`src/rtl/demux_deserializer_if.sv`:
```
// demux_deserializer_if: channel input and round-robin output port bundle for the deserializer
interface demux_deserializer_if #(parameter int WIDTH = 8);
  logic in_valid;
  logic [3:0] ch_in;
  logic [1:0] ch_sel;
  logic out_valid;
  logic out_ready;
  logic [WIDTH-1:0] out_data;
  logic [1:0] out_ch;
  logic [3:0] ovf;
  modport master (
    output in_valid, ch_in, ch_sel, out_ready,
    input out_valid, out_data, out_ch, ovf
  );
  modport slave (
    input in_valid, ch_in, ch_sel, out_ready,
    output out_valid, out_data, out_ch, ovf
  );
endinterface

```
`src/rtl/demux_deserializer.sv`:
```
// demux_deserializer: per-channel MSB-first deserializers with held words drained round-robin
module demux_deserializer #(
  parameter int WIDTH = 8
) (
  input logic clk,
  input logic rst,
  demux_deserializer_if.slave bus
);
  localparam int CW = $clog2(WIDTH);
  logic [WIDTH-1:0] sr [4];
  logic [WIDTH-1:0] hold [4];
  logic [CW-1:0] cnt [4];
  logic [3:0] full;
  logic [3:0] ovf;
  logic [1:0] rr;
  logic [1:0] sel;
  logic [1:0] c;
  logic b;
  logic any;
  logic drain;
  logic last;
  logic room;
  logic [WIDTH-1:0] word;
  // round-robin pick: scan from rr+3 down to rr so the nearest full channel wins
  always_comb begin
    sel = rr;
    for (int k = 3; k >= 0; k--) sel = full[rr + 2'(k)] ? rr + 2'(k) : sel;
  end
  assign any = |full;
  assign bus.out_valid = any;
  assign bus.out_ch = any ? sel : 2'd0;
  assign bus.out_data = any ? hold[sel] : '0;
  assign bus.ovf = ovf;
  assign c = bus.ch_sel;
  assign b = bus.ch_in[c];
  assign drain = any & bus.out_ready;
  assign last = cnt[c] == CW'(WIDTH - 1);
  assign room = !full[c] | (drain & (sel == c));
  assign word = {sr[c][WIDTH-2:0], b};
  // drain first so a same-edge refill of the drained channel keeps full set
  always_ff @(posedge clk) begin
    if (rst) begin
      for (int i = 0; i < 4; i++) begin
        sr[i] <= '0;
        hold[i] <= '0;
        cnt[i] <= '0;
      end
      full <= '0;
      ovf <= '0;
      rr <= '0;
    end else begin
      if (drain) begin
        full[sel] <= 1'b0;
        rr <= sel + 2'd1;
      end
      if (bus.in_valid) begin
        sr[c] <= word;
        cnt[c] <= last ? '0 : cnt[c] + 1'b1;
        if (last && room) begin
          hold[c] <= word;
          full[c] <= 1'b1;
        end
        if (last && !room) ovf[c] <= 1'b1;
      end
    end
  end
endmodule

```
`src/flat_wrapper.sv`:
```
// flat-port wrapper written by rule: the top's interface ports become plain ports
module demux_deserializer_flat 
#(
  parameter int WIDTH = 8
)
  (clk, rst, bus_in_valid, bus_ch_in, bus_ch_sel, bus_out_ready, bus_out_valid, bus_out_data, bus_out_ch, bus_ovf);
  demux_deserializer_if #(.WIDTH(WIDTH)) bus_i ();
  input logic clk;
  input logic rst;
  input wire logic [$bits(bus_i.in_valid)-1:0] bus_in_valid;
  input wire logic [$bits(bus_i.ch_in)-1:0] bus_ch_in;
  input wire logic [$bits(bus_i.ch_sel)-1:0] bus_ch_sel;
  input wire logic [$bits(bus_i.out_ready)-1:0] bus_out_ready;
  output wire logic [$bits(bus_i.out_valid)-1:0] bus_out_valid;
  output wire logic [$bits(bus_i.out_data)-1:0] bus_out_data;
  output wire logic [$bits(bus_i.out_ch)-1:0] bus_out_ch;
  output wire logic [$bits(bus_i.ovf)-1:0] bus_ovf;
  assign bus_i.in_valid = bus_in_valid;
  assign bus_i.ch_in = bus_ch_in;
  assign bus_i.ch_sel = bus_ch_sel;
  assign bus_i.out_ready = bus_out_ready;
  assign bus_out_valid = bus_i.out_valid;
  assign bus_out_data = bus_i.out_data;
  assign bus_out_ch = bus_i.out_ch;
  assign bus_ovf = bus_i.ovf;
  demux_deserializer #(.WIDTH(WIDTH)) u_core (.clk(clk), .rst(rst), .bus(bus_i));
endmodule
```
`config.mk`:
```
export PLATFORM = asap7
export DESIGN_NAME = demux_deserializer_flat
export DESIGN_NICKNAME = d
export VERILOG_FILES = /design/src/rtl/demux_deserializer_if.sv /design/src/rtl/demux_deserializer.sv /design/src/flat_wrapper.sv
export SDC_FILE = /design/constraint.sdc
export NUM_CORES = 1
export LEC_CHECK = 0
export BUFFER_PORTS_ARGS = -buffer_cell BUFx2_ASAP7_75t_R
export CORE_MARGIN = 1.2
export CORE_UTILIZATION = 55
export CORNER = TC
export DETAILED_ROUTE_END_ITERATION = 10
export PLACE_DENSITY_LB_ADDON = 0.3
export SLEW_MARGIN = 25
export SYNTH_ARGS = -nofsm -noshare
export SYNTH_HDL_FRONTEND = slang
export SYNTH_SLANG_ARGS = --single-unit
export TNS_END_PERCENT = 20
```
`constraint.sdc`:
```
# times in ps, capacitances in fF
create_clock -name clk -period 650 [get_ports clk]
set_input_delay 195 -clock clk [delete_from_list [all_inputs] [get_ports clk]]
set_output_delay 195 -clock clk [all_outputs]
set_load 1 [all_outputs]
```
==> flow_summary.yaml, run 1 <==
outcome:
  status: "completed"
global_routing:
  grt_max_degree: 47
  overflow: 0
  grt_use_m2_pct: 18.7
  m3_usage_pct: 17.1
  grt_pass1_wl_um: 1940
  grt_usage_pct: 8.36
  grt_pass1_vias: 4167
  top_usage_layer: "M2"
  grtUsagem4_pct: 3.14
power_and_ir_drop:
  p_comb_share_pct: 12.4
  clockPowerShare_pct: 30.7
  p_sw_share_pct: 26.3
  ir_drop_v: 0.00199
  seqPwrFrac_pct: 56.9
  power.internal_mw: 0.202
  power.density_nw_per_um2: 4100
  p_leak_nw: 63.1
  switchingPower_mw: 0.0723
die:
  ios: 25
  initial_core_util_pct: 56.7
  fp.dieArea_um2: 174
  rows: 39
  core_um2: 113
  die_h_um: 13.2
  die_w_um: 13.2
critical_path:
  crit_type: "register to primary output"
  crit_arrival_ps: 383
  cp-start-kind: "register"
  startpoint: "u_core.full[2]"
  rr_worst_depth: 9
  cp.required_ps: 455
  endpoint_kind: "primary output"
  r2r-start: "u_core.full[2]"
  r2r-end: "u_core.hold[3][2]"
  r2r_slack_ps: 221
  cp_max_fo: 21
  endpoint: "bus_out_data[6]"
sta:
  final.setup.worst_slack_ps: 72.5
  skew_ps: 3.93
  maxSlewHeadroom_pct: 42.4
  worst_slew_pin_slew_ps: 184
  fin_setup_tns_ps: 0
  fin_hold_ws_ps: 53.0
  period_share_pct: 88.8
  drv_slew: 0
  max_freq_mhz: 1730
  setup_viol: 0
  min_period_ps: 578
  hold_violations: 0
  grt_setup_unrepaired: "false"
logic_synthesis:
  syn_inst: 518
  seq_area_frac_synth_pct: 37.4
  synth_top_area_share_pct: 37.4
  ys_seq_elements: 82
  syn-cell-area_um2: 63.9
  syn_area_per_cell_um2: 0.123
  ys_warn_count: 1
  synth_top_area_cell: "DFFHQNx1"
  ys_types: 30
  synth_area_leaders: "DFFHQNx1 (37%), AO21x1 (7.0%), OA211x2 (6.2%), NAND2x1 (6.2%), NOR2x1 (6.2%)"
  synth_fp_nets: 528
drt:
  wl_m4_um: 112
  wire_per_inst_um: 1.94
  drt_pass1_iterations: 4
  drt-m2-wl_um: 462
  wl_m3_um: 583
  drcViolationCount: 0
  num_vias: 4533
  first_iter_violations: 114
  wl_um: 1180
  vias_per_cell: 7.49
  antenna_left: 0
finish:
  layout_common_cells: "DFFHQNx1 (82), AO21x1 (51), INVx1 (50)"
  fin_cells: 605
  multi_input_area_um2: 34.5
  fin_area_um2: 67.0
  nets: 533
  fillerInstances: 582
  area_growth_pct: 4.84
  n_antenna_cell: 0
  final_common_cell: "DFFHQNx1"
  drive_above_1_share_pct: 29.2
  seq_area_um2: 23.9
cts:
  cts.repair.resized: 0
  htree_levels: 3
  postCtsSetupRepairBufs: 0
  cts_tree: "done"
  clock_path_buffers: 2
  cts_sinks: 82
  insertion_delay_ps: 65
  cts_made_buffers: 9
  postCtsHoldBufs: 0
  cts-root-buf: "BUFx4"
  path_clk_slew_ps: 24
worst_hold_path:
  min_path_type: "register to register"
  hold_depth: 1
placement:
  dp_cells: 590
  port_buffers: 24
  dp_hpwl_um: 797
  place_congestion: 0.543
  place_area_um2: 65.5
  dp_slack_ps: 108
job:
  max-cap-violations: 0
[area by class of cell]
| class | count | area share, % |
|---|---|---|
| Multi-Input combinational cell | 346 | 51.6 |
| Tap cell | 78 | 3.40 |
| Timing Repair Buffer | 34 | 3.92 |
| Sequential cell | 82 | 35.7 |
| Clock buffer | 13 | 1.94 |
| Clock inverter | 2 | 0.218 |
| Inverter | 50 | 3.27 |
[critical path: stages, from the launching register on]
cell and delay (ps):
DFFHQNx1 72, INVx1 34, AO221x1 42, AO21x1 25
BUFx3 40, NAND2x1 13, OA211x2 40, OA21x2 25
BUFx2 19
[power groups by stage]
stage / registers, mW / logic (mW) / clock network [mW]
2_1_floorplan: 0.162 / 0.0305 / 0
4_1_cts: 0.156 / 0.0341 / 0.0846
3_3_place_gp: 0.163 / 0.0338 / 0
6_report: 0.156 / 0.0341 / 0.0843
5_1_grt: 0.156 / 0.0359 / 0.0895
3_5_place_dp: 0.163 / 0.0339 / 0
[per-stage QoR]
stage	total power, mW	utilization (%)
after floorplan	0.193	-
after global routing	0.282	59.5
final	0.275	59.5
after CTS	0.275	59.5
after detailed placement	0.196	58.2
after global placement	0.196	58.2
[state kept, by name (all words and copies together), names as in the netlist]
name,count
u_core.bus.ovf,4
u_core.rr,2
u_core.sr,28
u_core.hold,32
u_core.cnt,12
u_core.full,4
[per-layer routing]
layer	share of wire, %	up-vias
M1	-	1788
M2	39	2469
M3	50	251
M4	9.5	25
M5	1.4	0
M6	0	0
M7	0	-
[cell families after synthesis]
family	synth area share [%]
xor+xnor	1.00
simple gates	22.6
compound gates	30.5
flops	37.4
buf+inv	8.51
[how the worst min path moves through the flow]
| stage | from | endpoint |
|---|---|---|
| 2_1_floorplan | u_core.bus.ovf[3] | u_core.bus.ovf[3] |
| 3_3_place_gp | u_core.bus.ovf[2] | u_core.bus.ovf[2] |
| 3_5_place_dp | u_core.bus.ovf[2] | u_core.bus.ovf[2] |
| 4_1_cts | u_core.bus.ovf[2] | u_core.bus.ovf[2] |
| 5_1_grt | u_core.bus.ovf[2] | u_core.bus.ovf[2] |
| 6_report | u_core.bus.ovf[3] | u_core.bus.ovf[3] |
[Yosys cell counts (all sizes together)]
master,n
DFFHQN,82
AO21,56
INV,50
NAND2,45
NOR2,45
BUF,40
OA21,36
OA211,34
AND3,33
OAI21,21
AND2,18
AO32,11
AOI21,9
OR3,7
OR2,6
AOI211,4
OR5,4
XNOR2,4
AO221,3
OAI22,3
AND4,1
AND5,1
AO22,1
AOI22,1
NAND3,1
OA31,1
OR4,1
No activity file was read; power rests on OpenSTA's default activity.
==> run 2: changes to the inputs <==
Settings changed: ABC_AREA set to 1.
==> run 2 against run 1 <==
Compared with the run above: wire length rose by 2.4%; count of clock-buffer cells in the layout is 1 lower; register-to-register slack worse by 3 ps; utilization grew 0.53 points; critical path depth up 3; power is 4.3% higher; design area up 6.1%; setup slack lost 57 ps.
==> flow_summary.yaml, run 2 <==
worst_hold_path:
  min_path_type: "register to register"
power_and_ir_drop:
  p_leak_nw: 62.7
  power.density_nw_per_um2: 4030
  p_comb_share_pct: 5.8
  ir_drop_v: 0.00226
  seqPwrFrac_pct: 52.2
  clockPowerShare_pct: 42.0
  power.internal_mw: 0.214
  switchingPower_mw: 0.0721
  p_sw_share_pct: 25.2
sta:
  skew_ps: 5.01
  period_share_pct: 97.6
  min_period_ps: 634
  grt_setup_unrepaired: "false"
  fin_setup_tns_ps: 0
  worst_slew_pin_slew_ps: 194
  max_freq_mhz: 1580
  hold_violations: 0
  maxSlewHeadroom_pct: 39.4
  setup_viol: 0
  final.setup.worst_slack_ps: 15.8
  drv_slew: 0
finish:
  largest_register_ffs: 32
  n_antenna_cell: 0
  top_regs: "u_core.hold x32, u_core.sr x28, u_core.cnt x12"
  layout_common_cells: "INVx1 (98), DFFHQNx1 (82), NAND2x1 (76)"
  final_common_cell: "INVx1"
  seq_area_um2: 23.9
  fin_area_um2: 71.1
  fillerInstances: 616
  multi_input_area_um2: 35.2
  area_growth_pct: 6.33
  top_register: "u_core.hold"
  nets: 543
  drive_above_1_share_pct: 18.2
placement:
  place_area_um2: 68.3
  dp_hpwl_um: 840
  dp_slack_ps: 58.0
  port_buffers: 24
  place_congestion: 0.545
logic_synthesis:
  seq_area_frac_synth_pct: 35.8
  syn-cell-area_um2: 66.8
  ys_types: 31
  synth_top_area_cell: "DFFHQNx1"
  synth_top_area_share_pct: 35.8
  synthFlopType: "DFFHQNx1"
  yosysMostFrequentCell: "INVx1"
  syn_area_per_cell_um2: 0.128
  ys_warn_count: 1
  ys_seq_elements: 82
  syn_inst: 521
  async_flop_share_pct: 0
  synth_area_leaders: "DFFHQNx1 (36%), NAND2x1 (9.9%), NAND3x1 (8.2%), AO22x1 (6.9%), INVx1 (6.4%)"
  synth_common_cells: "INVx1 (98), DFFHQNx1 (82), NAND2x1 (76)"
  synth_fp_nets: 531
cts:
  cts_tree: "done"
  insertion_delay_ps: 67
  htree_levels: 3
  cts_made_buffers: 9
  cts_sinks: 82
  clock_path_buffers: 2
  path_clk_slew_ps: 29
  cts-root-buf: "BUFx4"
global_routing:
  grt_pass1_vias: 4076
  grt_pass1_wl_um: 1950
  overflow: 0
  grt_usage_pct: 8.35
  grt_max_degree: 33
die:
  die_w_um: 13.4
  die_h_um: 13.4
  ios: 25
  initial_core_util_pct: 56.5
  rows: 40
  core_um2: 118
  fp.dieArea_um2: 180
drt:
  num_vias: 4397
  antenna_left: 0
  drt_pass1_iterations: 4
  vias_per_cell: 7.11
  wire_per_inst_um: 1.95
  first_iter_violations: 95
  drcViolationCount: 0
  wl_um: 1200
critical_path:
  cp_max_fo: 15
  crit_arrival_ps: 439
  cpLargestDelayFamily: "simple AND/OR/NAND/NOR gates"
  endpoint_kind: "primary output"
  crit_type: "register to primary output"
  cp.required_ps: 455
  path_common_cell: "OAI21x1"
  cp-start-kind: "register"
  cp_slowest_stage_delay_ps: 58
  worst_path_max_delay_cell: "DFFHQNx1"
  cp_cell_sequence: "BUFx6f > XNOR2x2 > OAI21x1 > NAND2x1 > INVx1 > OAI21x1 > NAND3x1 > AND3x1 > AO22x1 > OA21x2 > BUFx2"
  cp_num_buf_inv: 3
job:
  max-cap-violations: 0
outcome:
  status: "completed"
==> run 2: cell count changes after synthesis, sizes merged, moves of 28 or more <==
| cell | delta |
|---|---|
| AO22 | +34 |
| AO21 | -51 |
| OA211 | -34 |
| NAND3 | +33 |
| INV | +51 |
| NAND2 | +35 |
| AND3 | -28 |
==> run 2: worst register-to-register path, stage delays in order (launching register included) <==
cell and delay, ps:
DFFHQNx1 57, BUFx6f 33, XOR2x2 52, BUFx3 24, NOR2x2 12, NAND2x2 16, NAND2x2 13, NOR2x2 20
NOR2x1 16, OAI21x1 21, INVx2 11, OAI21x1 11, AOI21x1 29, AOI21x1 61, NAND2x1 22, NAND2x1 18
==> run 2: area by class of cell <==
type	count	area share (%)
timing repair buffer	34	3.86
sequential	82	33.6
clock buffer	12	2.63
clock inverter	4	0.636
inverter	101	6.40
multi-input combinational	305	49.5
tap	80	3.28
==> run 2: cell families (layout without fill, tap and decap cells) <==
kind of cell | Yosys count | in the layout | synth area share [%]
compound gates | 139 | 139 | 25.1
xor+xnor | 4 | 4 | 0.960
flops | 82 | 82 | 35.8
simple gates | 162 | 162 | 26.2
buf+inv | 134 | 151 | 11.9
==> run 2: worst paths after layout <==
kind	startpoint	to	cells after the start	slack, ps
min	u_core.bus.ovf[1]	u_core.bus.ovf[1]	1	53
max	u_core.rr[0]	bus_out_data[4]	11	16
max reg2reg	u_core.rr[0]	u_core.hold[3][5]	15	218
min reg2reg	u_core.bus.ovf[1]	u_core.bus.ovf[1]	1	53
==> run 2: routing by layer <==
metal,vias to the layer above,wire (um),GRT usage (%)
M7,-,0,0
M6,0,0,0
M5,0,26,2.06
M4,25,104,2.48
M3,226,589,16.4
M2,2387,483,19.8
M1,1759,-,-
==> run 2: power groups by stage <==
stage               Sequential [mW]  Combinational (mW)  Clock (mW)
global route                  0.149              0.0173       0.126
detailed placement            0.156              0.0164           0
finish                        0.150              0.0165       0.120
CTS                           0.150              0.0165       0.121
floorplan                     0.156              0.0140           0
global placement              0.156              0.0163           0
==> run 2: per-stage QoR <==
stage	hold slack (ps)	util (%)	power, mW	instances
3_5_place_dp	53.9	57.7	0.173	600
5_1_grt	54.5	60.0	0.293	618
2_1_floorplan	51.2	-	0.170	521
4_1_cts	53.6	59.8	0.287	616
6_report	52.9	60.0	0.286	618
3_3_place_gp	52.5	57.7	0.172	600
==> run 2: what timing repair did <==
item	in CTS	in global routing
endpoints found under the hold margin	0	0
setup buffers	0	2
pin swaps	0	1
resized for setup	4	4
hold buffers	0	0
setup endpoints to repair	8	8
==> run 3: changes to the inputs <==
Settings changed: CTS_BUF_LIST set to BUFx8_ASAP7_75t_R.
==> run 3 against run 2 <==
Compared with the run above: largest power group unchanged; via count barely moved; clock power shrank 5%; largest cell class unchanged; wire length is 1.0% lower; register-to-register slack barely moved; cell count down 0.32%; die area unchanged; setup slack better by 4.0 ps; critical path type unchanged; critical endpoint is now bus_out_data[3].
==> flow_summary.yaml, run 3 (synthesis results as in run 2) <==
outcome:
  status: "completed"
sta:
  drv_slew: 0
  min_period_ps: 630
  fin_setup_tns_ps: 0
  hold_violations: 0
  period_share_pct: 97.0
  grt_setup_unrepaired: "false"
  skew_ps: 3.83
  fin_hold_ws_ps: 53.3
  max_freq_mhz: 1590
  setup_viol: 0
  maxSlewHeadroom_pct: 41.8
  worst_slew_pin_slew_ps: 186
  final.setup.worst_slack_ps: 19.8
drt:
  wl_um: 1190
  drt_pass1_iterations: 4
  drcViolationCount: 0
  num_vias: 4400
  wire_per_inst_um: 1.93
  antenna_left: 0
  first_iter_violations: 96
  vias_per_cell: 7.14
cts:
  htree_levels: 3
  cts_tree: "done"
  path_clk_slew_ps: 18
  cts_made_buffers: 9
  cts-root-buf: "BUFx8"
  cts_sinks: 82
  postCtsHoldBufs: 0
  insertion_delay_ps: 55
  clock_path_buffers: 2
placement:
  dp_slack_ps: 58.0
  place_congestion: 0.545
  dp_hpwl_um: 840
  dp_cells: 600
  place_area_um2: 68.3
  port_buffers: 24
global_routing:
  overflow: 0
  grt_usage_pct: 8.29
  grt_pass1_wl_um: 1950
  grt_max_degree: 33
  grt_pass1_vias: 4117
finish:
  top_regs: "u_core.hold x32, u_core.sr x28, u_core.cnt x12"
  layout_common_cells: "INVx1 (99), DFFHQNx1 (82), NAND2x1 (76)"
  fillerInstances: 623
  n_antenna_cell: 0
  multi_input_area_um2: 35.1
  area_growth_pct: 5.80
  drive_above_1_share_pct: 17.4
  fin_cells: 616
  fin_area_um2: 70.7
  final_common_cell: "INVx1"
  nets: 541
  seq_area_um2: 23.9
  top_register: "u_core.hold"
  largest_register_ffs: 32
  final_util_pct: 59.7
power_and_ir_drop:
  power.density_nw_per_um2: 3970
  p_sw_share_pct: 26.2
  p_leak_nw: 61.8
  switchingPower_mw: 0.0734
  clockPowerShare_pct: 40.5
  power.internal_mw: 0.207
  finalPower_mw: 0.281
  p_comb_share_pct: 5.9
  ir_drop_v: 0.00226
  seqPwrFrac_pct: 53.6
die:
  core_um2: 118
  die_h_um: 13.4
  ios: 25
  initial_core_util_pct: 56.5
  rows: 40
  fp.dieArea_um2: 180
  die_w_um: 13.4
critical_path:
  worst_path_max_delay_cell: "DFFHQNx1"
  crit_type: "register to primary output"
  rr_worst_depth: 15
  cp-start-kind: "register"
  r2r-start: "u_core.rr[0]"
  cp_num_buf_inv: 4
  cp.required_ps: 455
  r2r_slack_ps: 216
  cp_cell_sequence: "BUFx4f > INVx8 > NOR2x1 > NOR2x2 > OAI21x1 > AOI21x1 > NOR2x2 > INVx1 > AND3x1 > AO22x1 > OA21x2 > BUFx2"
  crit_arrival_ps: 435
  cpLargestDelayFamily: "simple AND/OR/NAND/NOR gates"
  r2r-end: "u_core.hold[3][5]"
  endpoint_kind: "primary output"
  path_common_cell: "NOR2x2"
  cp_slowest_stage_delay_ps: 53
  cp_max_fo: 15
worst_hold_path:
  hold_depth: 1
  hp-start: "u_core.bus.ovf[1]"
  hold_path_end: "u_core.bus.ovf[1]"
  min_path_type: "register to register"
job:
  max-cap-violations: 0
[run 3: cell type report]
class	instances	share of cell area, %
timing repair buffer	32	3.59
multi-input combinational	305	49.7
clock buffer	9	2.23
tap	80	3.30
clock inverter	7	0.948
inverter	101	6.43
sequential	82	33.8
[run 3: what timing repair did]
action | CTS | global route
cloned | 0 | 0
gates resized for setup | 1 | 3
endpoints found under the setup margin | 8 | 8
setup buffers | 0 | 0
[run 3: worst max-delay path by stage]
stage                      end         start  depth (start not counted)
2_1_floorplan  bus_out_data[6]  u_core.rr[0]                         11
3_3_place_gp   bus_out_data[6]  u_core.rr[0]                         13
3_5_place_dp   bus_out_data[4]  u_core.rr[0]                         13
4_1_cts        bus_out_data[4]  u_core.rr[0]                         13
5_1_grt        bus_out_data[4]  u_core.rr[0]                         12
6_report       bus_out_data[3]  u_core.rr[0]                         12
[run 3: power groups by stage]
stage	clock, mW	sequential (mW)	combinational [mW]
3_3_place_gp	0	0.156	0.0163
4_1_cts	0.115	0.151	0.0165
6_report	0.114	0.151	0.0165
2_1_floorplan	0	0.156	0.0140
5_1_grt	0.120	0.150	0.0173
3_5_place_dp	0	0.156	0.0164
[run 3: worst register-to-register path, stage delays in order, from the launching register on]
cell and delay, ps:
DFFHQNx1 54, BUFx4f 41, NOR2x1 39, NOR2x1 29, NOR2x2 17, NAND2x2 17, NAND2x2 14, NOR2x2 21
NOR2x1 16, OAI21x1 21, INVx2 11, OAI21x1 11, AOI21x1 29, AOI21x1 61, NAND2x1 22, NAND2x1 18
[run 3: routing by layer]
metal	global-route usage (%)	up-vias	wire length (um)
M1	-	1755	-
M2	19.4	2401	473
M3	16.6	220	592
M4	2.22	22	99
M5	2.13	2	24
M6	0	0	0
M7	0	-	0
